<file path="config.mk">
export PLATFORM = asap7
export DESIGN_NAME = mac_unit
export DESIGN_NICKNAME = d
export VERILOG_FILES = /design/src/rtl/mac_unit.sv
export SDC_FILE = /design/constraint.sdc
export NUM_CORES = 1
export LEC_CHECK = 0
export ABC_AREA = 1
export BUFFER_PORTS_ARGS = -buffer_cell BUFx2_ASAP7_75t_R
export CAP_MARGIN = 20
export CORE_MARGIN = 2
export CORE_UTILIZATION = 64
export CORNER = BC
export CTS_CLUSTER_SIZE = 14
export DETAILED_ROUTE_END_ITERATION = 10
export GPL_TIMING_DRIVEN = 0
export PLACE_DENSITY = 0.86
export RECOVER_POWER = 25
export SYNTH_ARGS = -nofsm -noshare
export SYNTH_HDL_FRONTEND = slang
export SYNTH_SLANG_ARGS = --single-unit
</file>
<file path="constraint.sdc">
# times in ps, capacitances in fF
create_clock -name clk -period 1440 [get_ports clk]
set_clock_uncertainty 20 [all_clocks]
set_input_delay 72 -clock clk [delete_from_list [all_inputs] [get_ports clk]]
set_output_delay 72 -clock clk [all_outputs]
set_load 5 [all_outputs]
</file>
<file path="src/rtl/mac_unit.sv">
// Output-stationary systolic-array processing element: forwards A/B operands
// one cycle later and accumulates their unsigned product into out_sum.
module mac_unit #(
    parameter int data_size = 8
) (
    input  logic                   clk,
    input  logic                   reset,
    input  logic [data_size-1:0]   in_a,
    input  logic [data_size-1:0]   in_b,
    output logic [data_size-1:0]   out_a,
    output logic [data_size-1:0]   out_b,
    output logic [2*data_size-1:0] out_sum
);

    localparam int AccW = 2 * data_size;

    logic [data_size-1:0] a_q, a_d;
    logic [data_size-1:0] b_q, b_d;
    logic [AccW-1:0]      sum_q, sum_d;
    logic [AccW-1:0]      prod;

    // Operands are zero-extended so the product is computed at full width;
    // the accumulate then wraps modulo 2^AccW with no saturation.
    always_comb begin
        prod  = {{data_size{1'b0}}, in_a} * {{data_size{1'b0}}, in_b};
        a_d   = in_a;
        b_d   = in_b;
        sum_d = sum_q + prod;
    end

    always_ff @(posedge clk) begin
        if (reset) begin
            a_q   <= '0;
            b_q   <= '0;
            sum_q <= '0;
        end else begin
            a_q   <= a_d;
            b_q   <= b_d;
            sum_q <= sum_d;
        end
    end

    assign out_a   = a_q;
    assign out_b   = b_q;
    assign out_sum = sum_q;

endmodule

</file>
* Word level (Yosys, flattened, before mapping) *
Index checks and enable logic that the tools add are counted.

storage, ports and cells
  register bits after elaboration = 32

cells by class
  multipliers = 1
  add/subtract/negate cells = 1

operators by type and width
  operator                    number
  adder 16 bit                1
  multiplier 8 x 8 -> 16 bit  1

* Logic depth before layout (Yosys ltp) *
Gate-level depths: netlist of the first run.

  depth after elaboration = 2
  depth in mapped cells = 23
  gate-level depth less buffers = 22

* Worst setup path before layout of the first run *
No wires, ideal clock.

  kind = input-to-reg
  start point = input in_a[3]
  end point = register sum_q[13] (netlist: out_sum[13])
  required time = 1408.3 ps
  stages = 21
  path slack = 848.1 ps
  buffers on the path = 1
  arrival time = 560.2 ps
  setup time = 11.7 ps
  path through = BUFx2 NAND2x1 FAx1 INVx1 FAx1 INVx1 AOI21x1 FAx1 INVx1 FAx1 INVx1 FAx1 INVx1 AO21x1 AO21x1 AO21x1 AO21x1 AOI21x1 MAJx2 XOR2x2 NOR2x1

on the way
  word-level cells in the longest chain between the ends = 2

ends and longest elaborated chain
  element                     RTL line  RTL
  start: declaration          8         input logic [data_size-1:0] in_a,
  multiplier 8 x 8 -> 16 bit  25        prod = {{data_size{1'b0}}, in_a} * {{data_size{1'b0}}, in_b};
  adder 16 bit                28        sum_d = sum_q + prod;
  end signal: assignment      39        sum_q <= sum_d;
  end: declaration            19        logic [AccW-1:0] sum_q, sum_d;

Every way passes these cells.
A chain may end at the register's enable or synchronous reset.

* Worst setup path in the final report of the first run *
  start point = input in_b[0]
  end point = register sum_q[13] (netlist: out_sum[13])

on the way
  word-level cells in the longest chain between the ends = 2

ends and longest elaborated chain
  element                     RTL line  RTL
  start: declaration          9         input logic [data_size-1:0] in_b,
  multiplier 8 x 8 -> 16 bit  25
  adder 16 bit                28

Every way passes these cells.

==> out/qor.yml, run 1 <==
critical_path:
  path_cells: "BUFx2 -> BUFx2 -> NAND2x1 -> FAx1 -> INVx1 -> FAx1 -> INVx1 -> AOI21x1 -> FAx1 -> INVx1 -> FAx1 -> INVx1 -> FAx1 -> INVx1 -> AO21x1 -> AO21x1 -> AO21x1 -> AO21x1 -> AOI21x1 -> MAJx2 -> XOR2x2 -> NOR2x1"
  slowest_stage: "FAx1"
  worst-setup-path-type: "in -> reg"
  cp-start-kind: "primary input"
  crit_fanout: 10
  crit_path_end_kind: "flop"
  cp.required_ps: 1451
  cp.arrival_ps: 607
  slowest_delay_ps: 79
timing:
  max_freq_ghz: 1.68
  final-max-slew-violation-count: 0
  tightest_slew_ps: 103
  relSlewSlack_pct: 67.7
  finalSetupTns_ps: 0
  hold_violations: 0
  post-route-min-period_ps: 596
  grt_setup_unrepaired: "no"
  setup_viol: 0
  finalCritPeriodShare_pct: 41.4
logic_synthesis:
  synth_cell_types: 30
  synthCells: 454
  yosys_register_bits: 32
  avgSynthCellArea_sq_um: 0.114
  seq_area_frac_synth_pct: 18.1
  synthFlopType: "DFFHQNx1"
  synthArstFlopShare_pct: 0
  syn-num-nets: 518
  yosysMostFrequentCell: "INVx1"
  synth_top_area_share_pct: 18.2
  syn-cell-area_sq_um: 51.5
  synthTopCellsByArea: "FAx1, DFFHQNx1, AND2x2"
  yosys_warnings: 1
  yosys.area.top_type: "FAx1"
  yosys-top-cells-count: "INVx1, AND2x2, FAx1, NAND2x1, DFFHQNx1"
clock_network:
  cts_setup_buffers: 0
  cts_hold_buf: 0
  cts-resized-gates: 0
  clkTransAtPathRegs_ps: 27
  cts_inserted_buffers: 5
  cts_sinks: 32
  clockBufferDepth: 2
  cts_max_level: 2
  root_buffer: "BUFx2"
  cts_tree: "built"
  clk_latency_ps: 40
die:
  core-area_sq_um: 77.0
  io_pins: 50
  num_rows: 32
  die_x_microns: 13.0
  initial_core_util_pct: 67.0
  die_area_sq_um: 168
  die_h_microns: 13.0
final_layout:
  final.fill_count: 400
  diodes: 0
  instances_no_fill: 563
  drive_gt1_share_pct: 36.3
  nets: 562
  syn_to_final_growth_pct: 11.0
global_route:
  grt_max_degree: 12
  grt_usage_pct: 7.05
  grt_pass1_wl_mm: 1.56
  gr-total-overflow: 0
  grt_pass1_vias: 3420
placement:
  io_buffers: 37
  dp.cells: 555
  place.gp.congestion: 0.560
  hpwlAfterDp_microns: 785
drt:
  vias: 3417
  drtAntennaViolNets: 0
  post-route-drc-count: 0
  drt-total-wl_microns: 923
  drt_iter0_markers: 61
  drtPass1Iterations: 2
  via_per_inst: 6.07
  wl_per_cell_microns: 1.64
outcome:
  outcome: "finished, final reports clean"
power:
  irDropWorstVdd_mv: 2.10
  power_density_nw_per_um2: 7130
  p_leak_nw: 39.3
flow_run:
  drv_cap: 0
worst_hold_path:
  hold_path_class: "in -> reg"
==> worst paths after layout <==
kind | to | slack [ps] | from | cells past startpoint
setup / recovery | out_sum[13] | 844 | in_b[0] | 22
hold / removal | out_b[3] | 26 | in_b[3] | 2
setup reg to reg | out_sum[13] | 880 | out_sum[4] | 19
hold reg to reg | out_sum[0] | 38 | out_sum[0] | 3
==> per-stage QoR <==
step                      area, sq um  setup WS (ps)  hold slack, ps  utilization, %  power (W)
after CTS                        57.2            846            25.4            74.3   0.000409
after global placement           56.1            809            36.2            72.9   0.000371
final                            57.2            844            26.1            74.3   0.000408
after detailed placement         56.1            800            36.1            72.9   0.000376
after global routing             57.2            817            24.1            74.3   0.000425
after floorplan                  51.5            848            38.9               -   0.000348
==> power breakdown <==
part           internal [W]  leakage [nW]  switching [W]  total (W)
clock             0.0000190         0.951      0.0000138  0.0000328
sequential        0.0000483          5.10     0.00000413  0.0000524
combinational      0.000134          33.3       0.000189   0.000323
total              0.000201          39.3       0.000207   0.000408
==> cell type report <==
cell class / count / area, sq um / share of cell area [%]
Buffer: 19 / 1.75 / 3.06
Clock buffer: 7 / 1.04 / 1.81
Clock inverter: 1 / 0.0729 / 0.127
Inverter: 114 / 5.00 / 8.74
Multi-Input combinational cell: 289 / 35.5 / 62.0
Sequential cell: 32 / 9.33 / 16.3
Tap cell: 64 / 1.87 / 3.26
Timing Repair Buffer: 37 / 2.70 / 4.71
==> cell families after synthesis <==
logic type / synth area share [%]
AND/OR/NAND/NOR: 26.9
XOR/XNOR: 9.67
adder cells (fa/ha/maj): 18.7
buffers and inverters: 13.1
AO/OA/AOI/OAI: 13.5
flip-flops: 18.1
==> layout by cell type, fill, tap and decap left out, types with 15 or more instances in the layout <==
cell	synthesis	final
AND2x2	61	61
AOI21x1	18	18
BUFx2	12	54
DFFHQNx1	32	32
FAx1	46	46
INVx1	113	113
NAND2x1	34	34
NOR2x1	27	27
OAI21x1	15	15
XOR2x2	27	27
==> critical path, delay by kind of cell <==
kind | cells | cell delay, ps
buffers and inverters | 7 | 134
XOR/XNOR | 1 | 20
adder cells (fa/ha/maj) | 6 | 235
AO/OA/AOI/OAI | 6 | 122
AND/OR/NAND/NOR | 2 | 19
==> registers in the layout (all words and copies together) (netlist names) <==
| signal | count |
|---|---|
| out_sum | 16 |
| out_a | 8 |
| out_b | 8 |
==> per-layer routing <==
metal  global-route usage [%]  vias to the layer above  part of all wire [%]  routed length, microns
M7                          0                        -                     0                       0
M1                          -                     1314                     -                       -
M3                       15.6                      168                    54                     494
M6                          0                        0                     0                       0
M4                       1.55                       36                   8.0                      74
M5                       2.02                        0                   3.5                      32
M2                       14.7                     1899                    35                     322
No activity file was read; power rests on OpenSTA's default activity.
==> run 2, diff against run 1 <==
Settings changed: ABC_AREA 1 to 0, CORE_UTILIZATION 64 to 59, PLACE_DENSITY 0.86 to 0.8.
Clock period 1440 ps to 595 ps, I/O delays scaled along.
==> run 2 against run 1 <==
Against the previous run: sequential share of layout area is 0.14 points higher; worst setup slack lost 800 ps; global-route usage shrank 0.55 points; highest routed layer unchanged.
==> out/qor.yml, run 2 <==
outcome:
  outcome: "finished, final reports clean"
clock_network:
  cts_tree: "built"
  clk_latency_ps: 39  # about the same
  cts-resized-gates: 0  # unchanged
  clkTransAtPathRegs_ps: 27  # about the same
  cts_setup_buffers: 0  # unchanged
  cts_max_level: 2  # unchanged
  cts_sinks: 32  # unchanged
  cts_hold_buf: 14  # +14
  root_buffer: "BUFx2"
  clockBufferDepth: 2  # unchanged
  cts_inserted_buffers: 5  # unchanged
final_layout:
  syn_to_final_growth_pct: 13.5
  layout_commonest_cell: "INVx1"
  drive_gt1_share_pct: 48.1  # +12 points
  final.fill_count: 448  # +12%
  nets: 541  # -3.7%
  largest_reg_flops: 16  # unchanged
  diodes: 0  # unchanged
  instances_no_fill: 544  # -3.4%
  final_cell_mix: "INVx1, BUFx2, AND2x2"
drt:
  drt-total-wl_microns: 889  # -3.7%
  drt_iter0_markers: 50  # -18%
  wl_m3_microns: 474  # -4.0%
  wirelength_m2_microns: 326  # +1.2%
  vias: 3208  # -6.1%
  wl_m4_microns: 59  # -20%
  drtPass1Iterations: 4  # +2
  via_per_inst: 5.90  # -2.8%
  drtAntennaViolNets: 0  # unchanged
  post-route-drc-count: 0  # unchanged
  wl_per_cell_microns: 1.63  # -0.32%
global_route:
  gr-usage-m2_pct: 14.0  # -0.75 points
  grt_pass1_wl_mm: 1.53  # -1.7%
  grt_pass1_vias: 3317  # -3.0%
  gr-usage-m3_pct: 14.1  # -1.6 points
  grt_use_m4_pct: 1.66  # +0.11 points
  grt_max_degree: 12  # unchanged
  gr-total-overflow: 0  # unchanged
  grt_usage_pct: 6.50  # -0.55 points
  grt.busiest_layer: "M3"
timing:
  hold_violations: 0  # unchanged
  grt_setup_unrepaired: "no"
  tightest_slew_ps: 114  # +10.5 ps
  setup_viol: 0  # unchanged
  finalCritPeriodShare_pct: 92.9
  finalSetupTns_ps: 0  # unchanged
  max_freq_ghz: 1.81
  final-max-slew-violation-count: 0  # unchanged
  relSlewSlack_pct: 64.4  # -3.3 points
  post-route-min-period_ps: 552
logic_synthesis:
  yosysMostFrequentCell: "INVx1"
  synth_comb_area_leader: "simple AND/OR/NAND/NOR gates"
  yosys.area.top_type: "FAx1"
  synthSimpleGateAreaFrac_pct: 24.6  # -2.3 points
  yosys-top-cells-count: "INVx1, AND2x2, FAx1, DFFHQNx1, XNOR2x2"
  syn-num-nets: 483  # -6.8%
  synth_top_area_share_pct: 18.8  # +0.57 points
  yosys_warnings: 1  # unchanged
  synth_compound_area_share_pct: 7.50  # -6.0 points
  synth_adder_area_share_pct: 22.2  # +3.5 points
  synth-xor-area-share_pct: 15.9  # +6.2 points
  synthTopCellsByArea: "FAx1, DFFHQNx1, AND2x2"
  synthFlopType: "DFFHQNx1"
  synthArstFlopShare_pct: 0  # unchanged
  avgSynthCellArea_sq_um: 0.119  # +5.1%
  yosys_register_bits: 32  # unchanged
  syn-cell-area_sq_um: 50.0  # -3.0%
  synthCells: 419  # -7.7%
  seq_area_frac_synth_pct: 18.7  # +0.57 points
  synth_cell_types: 30  # unchanged
die:
  initial_core_util_pct: 61.5  # -5.5 points
  num_rows: 33  # +3.1%
  die_area_sq_um: 174  # +3.6%
  io_pins: 50  # unchanged
  die_h_microns: 13.2  # +1.8%
  core-area_sq_um: 81.3  # +5.6%
  die_x_microns: 13.2  # +1.8%
critical_path:
  crit_fanout: 10  # unchanged
  worst-setup-path-type: "in -> reg"
  crit_path_end_kind: "flop"
  cp.required_ps: 606  # -845 ps
  cp.arrival_ps: 563  # -43 ps
  cp-start-kind: "primary input"
placement:
  dp.cells: 522  # -5.9%
  place.gp.congestion: 0.550  # -1.9%
  io_buffers: 37  # unchanged
  hpwlAfterDp_microns: 732  # -6.7%
power:
  irDropWorstVdd_mv: 5.97  # +180%
  finalPower_w: 0.00104  # +150%
  p_leak_nw: 40.7  # +3.6%
  power_density_nw_per_um2: 18300  # +160%
worst_hold_path:
  hold_path_class: "in -> reg"
flow_run:
  drv_cap: 0  # unchanged
run 2: logic make-up after synthesis:
kind of cell,after synthesis
fa+ha+maj,59
buf+inv,111
flops,32
compound gates,30
simple gates,138
xor+xnor,49
run 2: metal layers:
layer	up-vias	part of all wire [%]
M7	-	0
M6	0	0
M5	0	3.1
M4	33	6.6
M3	132	53
M2	1809	37
M1	1234	-
run 2: worst paths after layout:
path,from,endpoint,slack (ps),cells past startpoint
setup / recovery,in_b[1],out_sum[15],43,21
hold / removal,in_a[2],out_a[2],1,3
setup reg to reg,out_sum[4],out_sum[15],49,18
hold reg to reg,out_sum[0],out_sum[2],40,3
run 2: cell type report:
| type | instances | area (sq um) | share of cell area [%] |
|---|---|---|---|
| clock inverter | 1 | 0.0729 | 0.129 |
| inverter | 91 | 3.98 | 7.02 |
| tap | 66 | 1.92 | 3.39 |
| timing repair buffer | 51 | 3.72 | 6.55 |
| multi-input combinational | 276 | 35.1 | 61.9 |
| clock buffer | 7 | 1.04 | 1.82 |
| sequential | 32 | 9.33 | 16.4 |
| buffer | 20 | 1.57 | 2.78 |
run 2: worst max-delay path, stage by stage:
cell	delay [ps]
BUFx2	16
BUFx2	27
NAND2x1	20
FAx1	39
INVx1	12
FAx1	50
AND2x2	28
FAx1	77
INVx1	27
FAx1	16
INVx1	13
FAx1	22
MAJx2	31
OA221x2	24
OR2x2	19
MAJx2	20
MAJx2	25
AOI211x1	12
OR4x1	16
XNOR2x2	21
AND2x2	14
run 2: through the flow:
stage / instance area, sq um / utilization [%] / setup slack (ps) / hold WS, ps
floorplan: 50.0 / - / 57.4 / 21.1
global placement: 54.6 / 67.2 / 1.90 / 25.9
detailed placement: 54.6 / 67.2 / -1.87 / 25.9
CTS: 56.7 / 69.8 / 43.1 / 0.220
global route: 56.7 / 69.8 / 27.8 / 0.0817
finish: 56.7 / 69.8 / 42.5 / 1.01
run 2: power breakdown:
group,leakage [nW],internal [W],switching [W]
Combinational,34.7,0.000430,0.000403
Sequential,5.11,0.000119,0.00000966
Clock,0.951,0.0000459,0.0000330
==> run 3, diff against run 2 <==
Settings changed: CORE_UTILIZATION 59 to 45, PLACE_DENSITY 0.8 to 0.64.
==> run 3 against run 2 <==
Against the previous run: worst hold slack gained 1.4 ps; worst setup slack improved by 0.14 ps; global-route usage is 1.1 points lower; clock power fell by 0.5%; count of clock-buffer cells in the layout is the same.
==> out/qor.yml, run 3 (synthesis results as in run 2) <==
outcome:
  outcome: "finished, final reports clean"
die:
  die_area_sq_um: 211  # +21%
  initial_core_util_pct: 46.5  # -15 points
  die_h_microns: 14.5  # +10%
  die_x_microns: 14.5  # +10%
  io_pins: 50  # unchanged
  num_rows: 38  # +15%
  core-area_sq_um: 107  # +32%
drt:
  drt_iter0_markers: 17  # -66%
  post-route-drc-count: 0  # unchanged
  wl_per_cell_microns: 1.65  # +0.77%
  drtPass1Iterations: 4  # unchanged
  drt-total-wl_microns: 914  # +2.8%
  vias: 3189  # -0.59%
  via_per_inst: 5.75  # -2.6%
  drtAntennaViolNets: 0  # unchanged
worst_hold_path:
  min_path_cells: 3  # unchanged
  hold_path_class: "in -> reg"
clock_network:
  cts_tree: "built"
  cts_inserted_buffers: 5  # unchanged
  cts_hold_buf: 14  # unchanged
  cts_setup_buffers: 0  # unchanged
  cts_sinks: 32  # unchanged
  clkTransAtPathRegs_ps: 25  # -2 ps
  cts-resized-gates: 0  # unchanged
  root_buffer: "BUFx2"
  cts_max_level: 2  # unchanged
  clockBufferDepth: 2  # unchanged
  clk_latency_ps: 40  # about the same
critical_path:
  reg2reg_depth: 18  # unchanged
  worst_r2r_endpoint: "out_sum[15]"
  cp.arrival_ps: 564  # about the same
  ff2ff_setup_slack_ps: 50  # about the same
  crit_fanout: 10  # unchanged
  slowest_delay_ps: 77  # about the same
  cp.required_ps: 607  # about the same
  path_cells: "BUFx2 -> BUFx2 -> NAND2x1 -> FAx1 -> INVx1 -> FAx1 -> AND2x2 -> FAx1 -> INVx1 -> FAx1 -> INVx1 -> FAx1 -> MAJx2 -> OA221x2 -> OR2x2 -> MAJx2 -> MAJx2 -> AOI211x1 -> OR4x1 -> XNOR2x2 -> AND2x2"
  critPathLaunch: "in_b[1]"
  crit_path_end: "out_sum[15]"
  slowest_stage: "FAx1"
  worst-setup-path-type: "in -> reg"
  path_common_cell: "FAx1"
  crit_path_end_kind: "flop"
  r2r_start: "out_sum[4]"
  cp-start-kind: "primary input"
final_layout:
  final_cell_mix: "INVx1, BUFx2, AND2x2"
  syn_to_final_growth_pct: 14.2
  instances_no_fill: 555  # +2.0%
  largest_reg_flops: 16  # unchanged
  final_util_pct: 53.1  # -17 points
  nets: 542  # +0.18%
  drive_gt1_share_pct: 48.2  # +0.11 points
  layout_commonest_cell: "INVx1"
  diodes: 0  # unchanged
global_route:
  gr-total-overflow: 0  # unchanged
  grt_pass1_wl_mm: 1.51  # -1.3%
  grt_pass1_vias: 3266  # -1.5%
  grt_max_degree: 12  # unchanged
  grt_usage_pct: 5.39  # -1.1 points
placement:
  io_buffers: 37  # unchanged
  hpwlAfterDp_microns: 755  # +3.2%
  place.gp.congestion: 0.551  # +0.31%
  dp.cells: 532  # +1.9%
timing:
  hold_slack_ps: 2.46  # +1.44 ps
  grt_setup_unrepaired: "no"
  setup_viol: 0  # unchanged
  finalCritPeriodShare_pct: 92.8  # about the same
  max_freq_ghz: 1.81  # about the same
  finalSetupTns_ps: 0  # unchanged
  hold_violations: 0  # unchanged
  final-max-slew-violation-count: 0  # unchanged
  tightest_slew_ps: 110  # -3.92 ps
  relSlewSlack_pct: 65.7  # +1.2 points
  post-route-min-period_ps: 552  # -0.142 ps
power:
  irDropWorstVdd_mv: 6.49  # +8.6%
  p_leak_nw: 40.8  # +0.11%
  power_density_nw_per_um2: 18200  # -0.83%
flow_run:
  drv_cap: 0  # unchanged
run 3: cell types whose count changed in the layout (fill, tap and decap cells not counted), sizes merged:
| cell | previous run | this run |
|---|---|---|
| BUF | 78 | 79 |
run 3: metal layers:
metal	share of wire [%]	up-vias	wire length, microns	track usage, %
M7	0.11	-	1	0.0817
M6	0.11	2	1	0.0864
M5	3.1	2	28	1.29
M4	7.7	39	70	1.52
M3	49	145	449	11.2
M2	40	1766	363	11.9
M1	-	1235	-	-
run 3: how the worst min path moves through the flow:
stage / to / startpoint
2_1_floorplan: out_sum[14] / reset
3_3_place_gp: out_sum[5] / reset
3_5_place_dp: out_sum[6] / reset
4_1_cts: out_a[2] / in_a[2]
5_1_grt: out_b[2] / in_b[2]
6_report: out_b[2] / in_b[2]
run 3: critical path, delay by kind of cell:
family	cells	cell delay (ps)
buf+inv	5	95
fa+ha+maj	8	281
compound gates	2	36
simple gates	5	97
xor+xnor	1	21
run 3: area by class of cell:
| type | count | area (sq um) |
|---|---|---|
| sequential | 32 | 9.33 |
| fill | 604 | 50.4 |
| tap | 76 | 2.22 |
| multi-input combinational | 276 | 35.1 |
| clock buffer | 7 | 1.04 |
| buffer | 20 | 1.57 |
| clock inverter | 1 | 0.0729 |
| timing repair buffer | 52 | 3.79 |
| inverter | 91 | 3.98 |
run 3: metrics by stage:
stage | total power [W] | instance area [sq um] | setup slack, ps
5_1_grt | 0.00108 | 57.1 | 21.1
3_5_place_dp | 0.000965 | 54.9 | -5.76
2_1_floorplan | 0.000899 | 50.0 | 57.4
3_3_place_gp | 0.000959 | 54.9 | -1.77
4_1_cts | 0.00105 | 57.0 | 39.0
6_report | 0.00104 | 57.1 | 42.7
run 3: power by group:
part / internal, W / switching, W
Clock: 0.0000460 / 0.0000326
Combinational: 0.000430 / 0.000401
Sequential: 0.000119 / 0.00000963
Total: 0.000595 / 0.000443
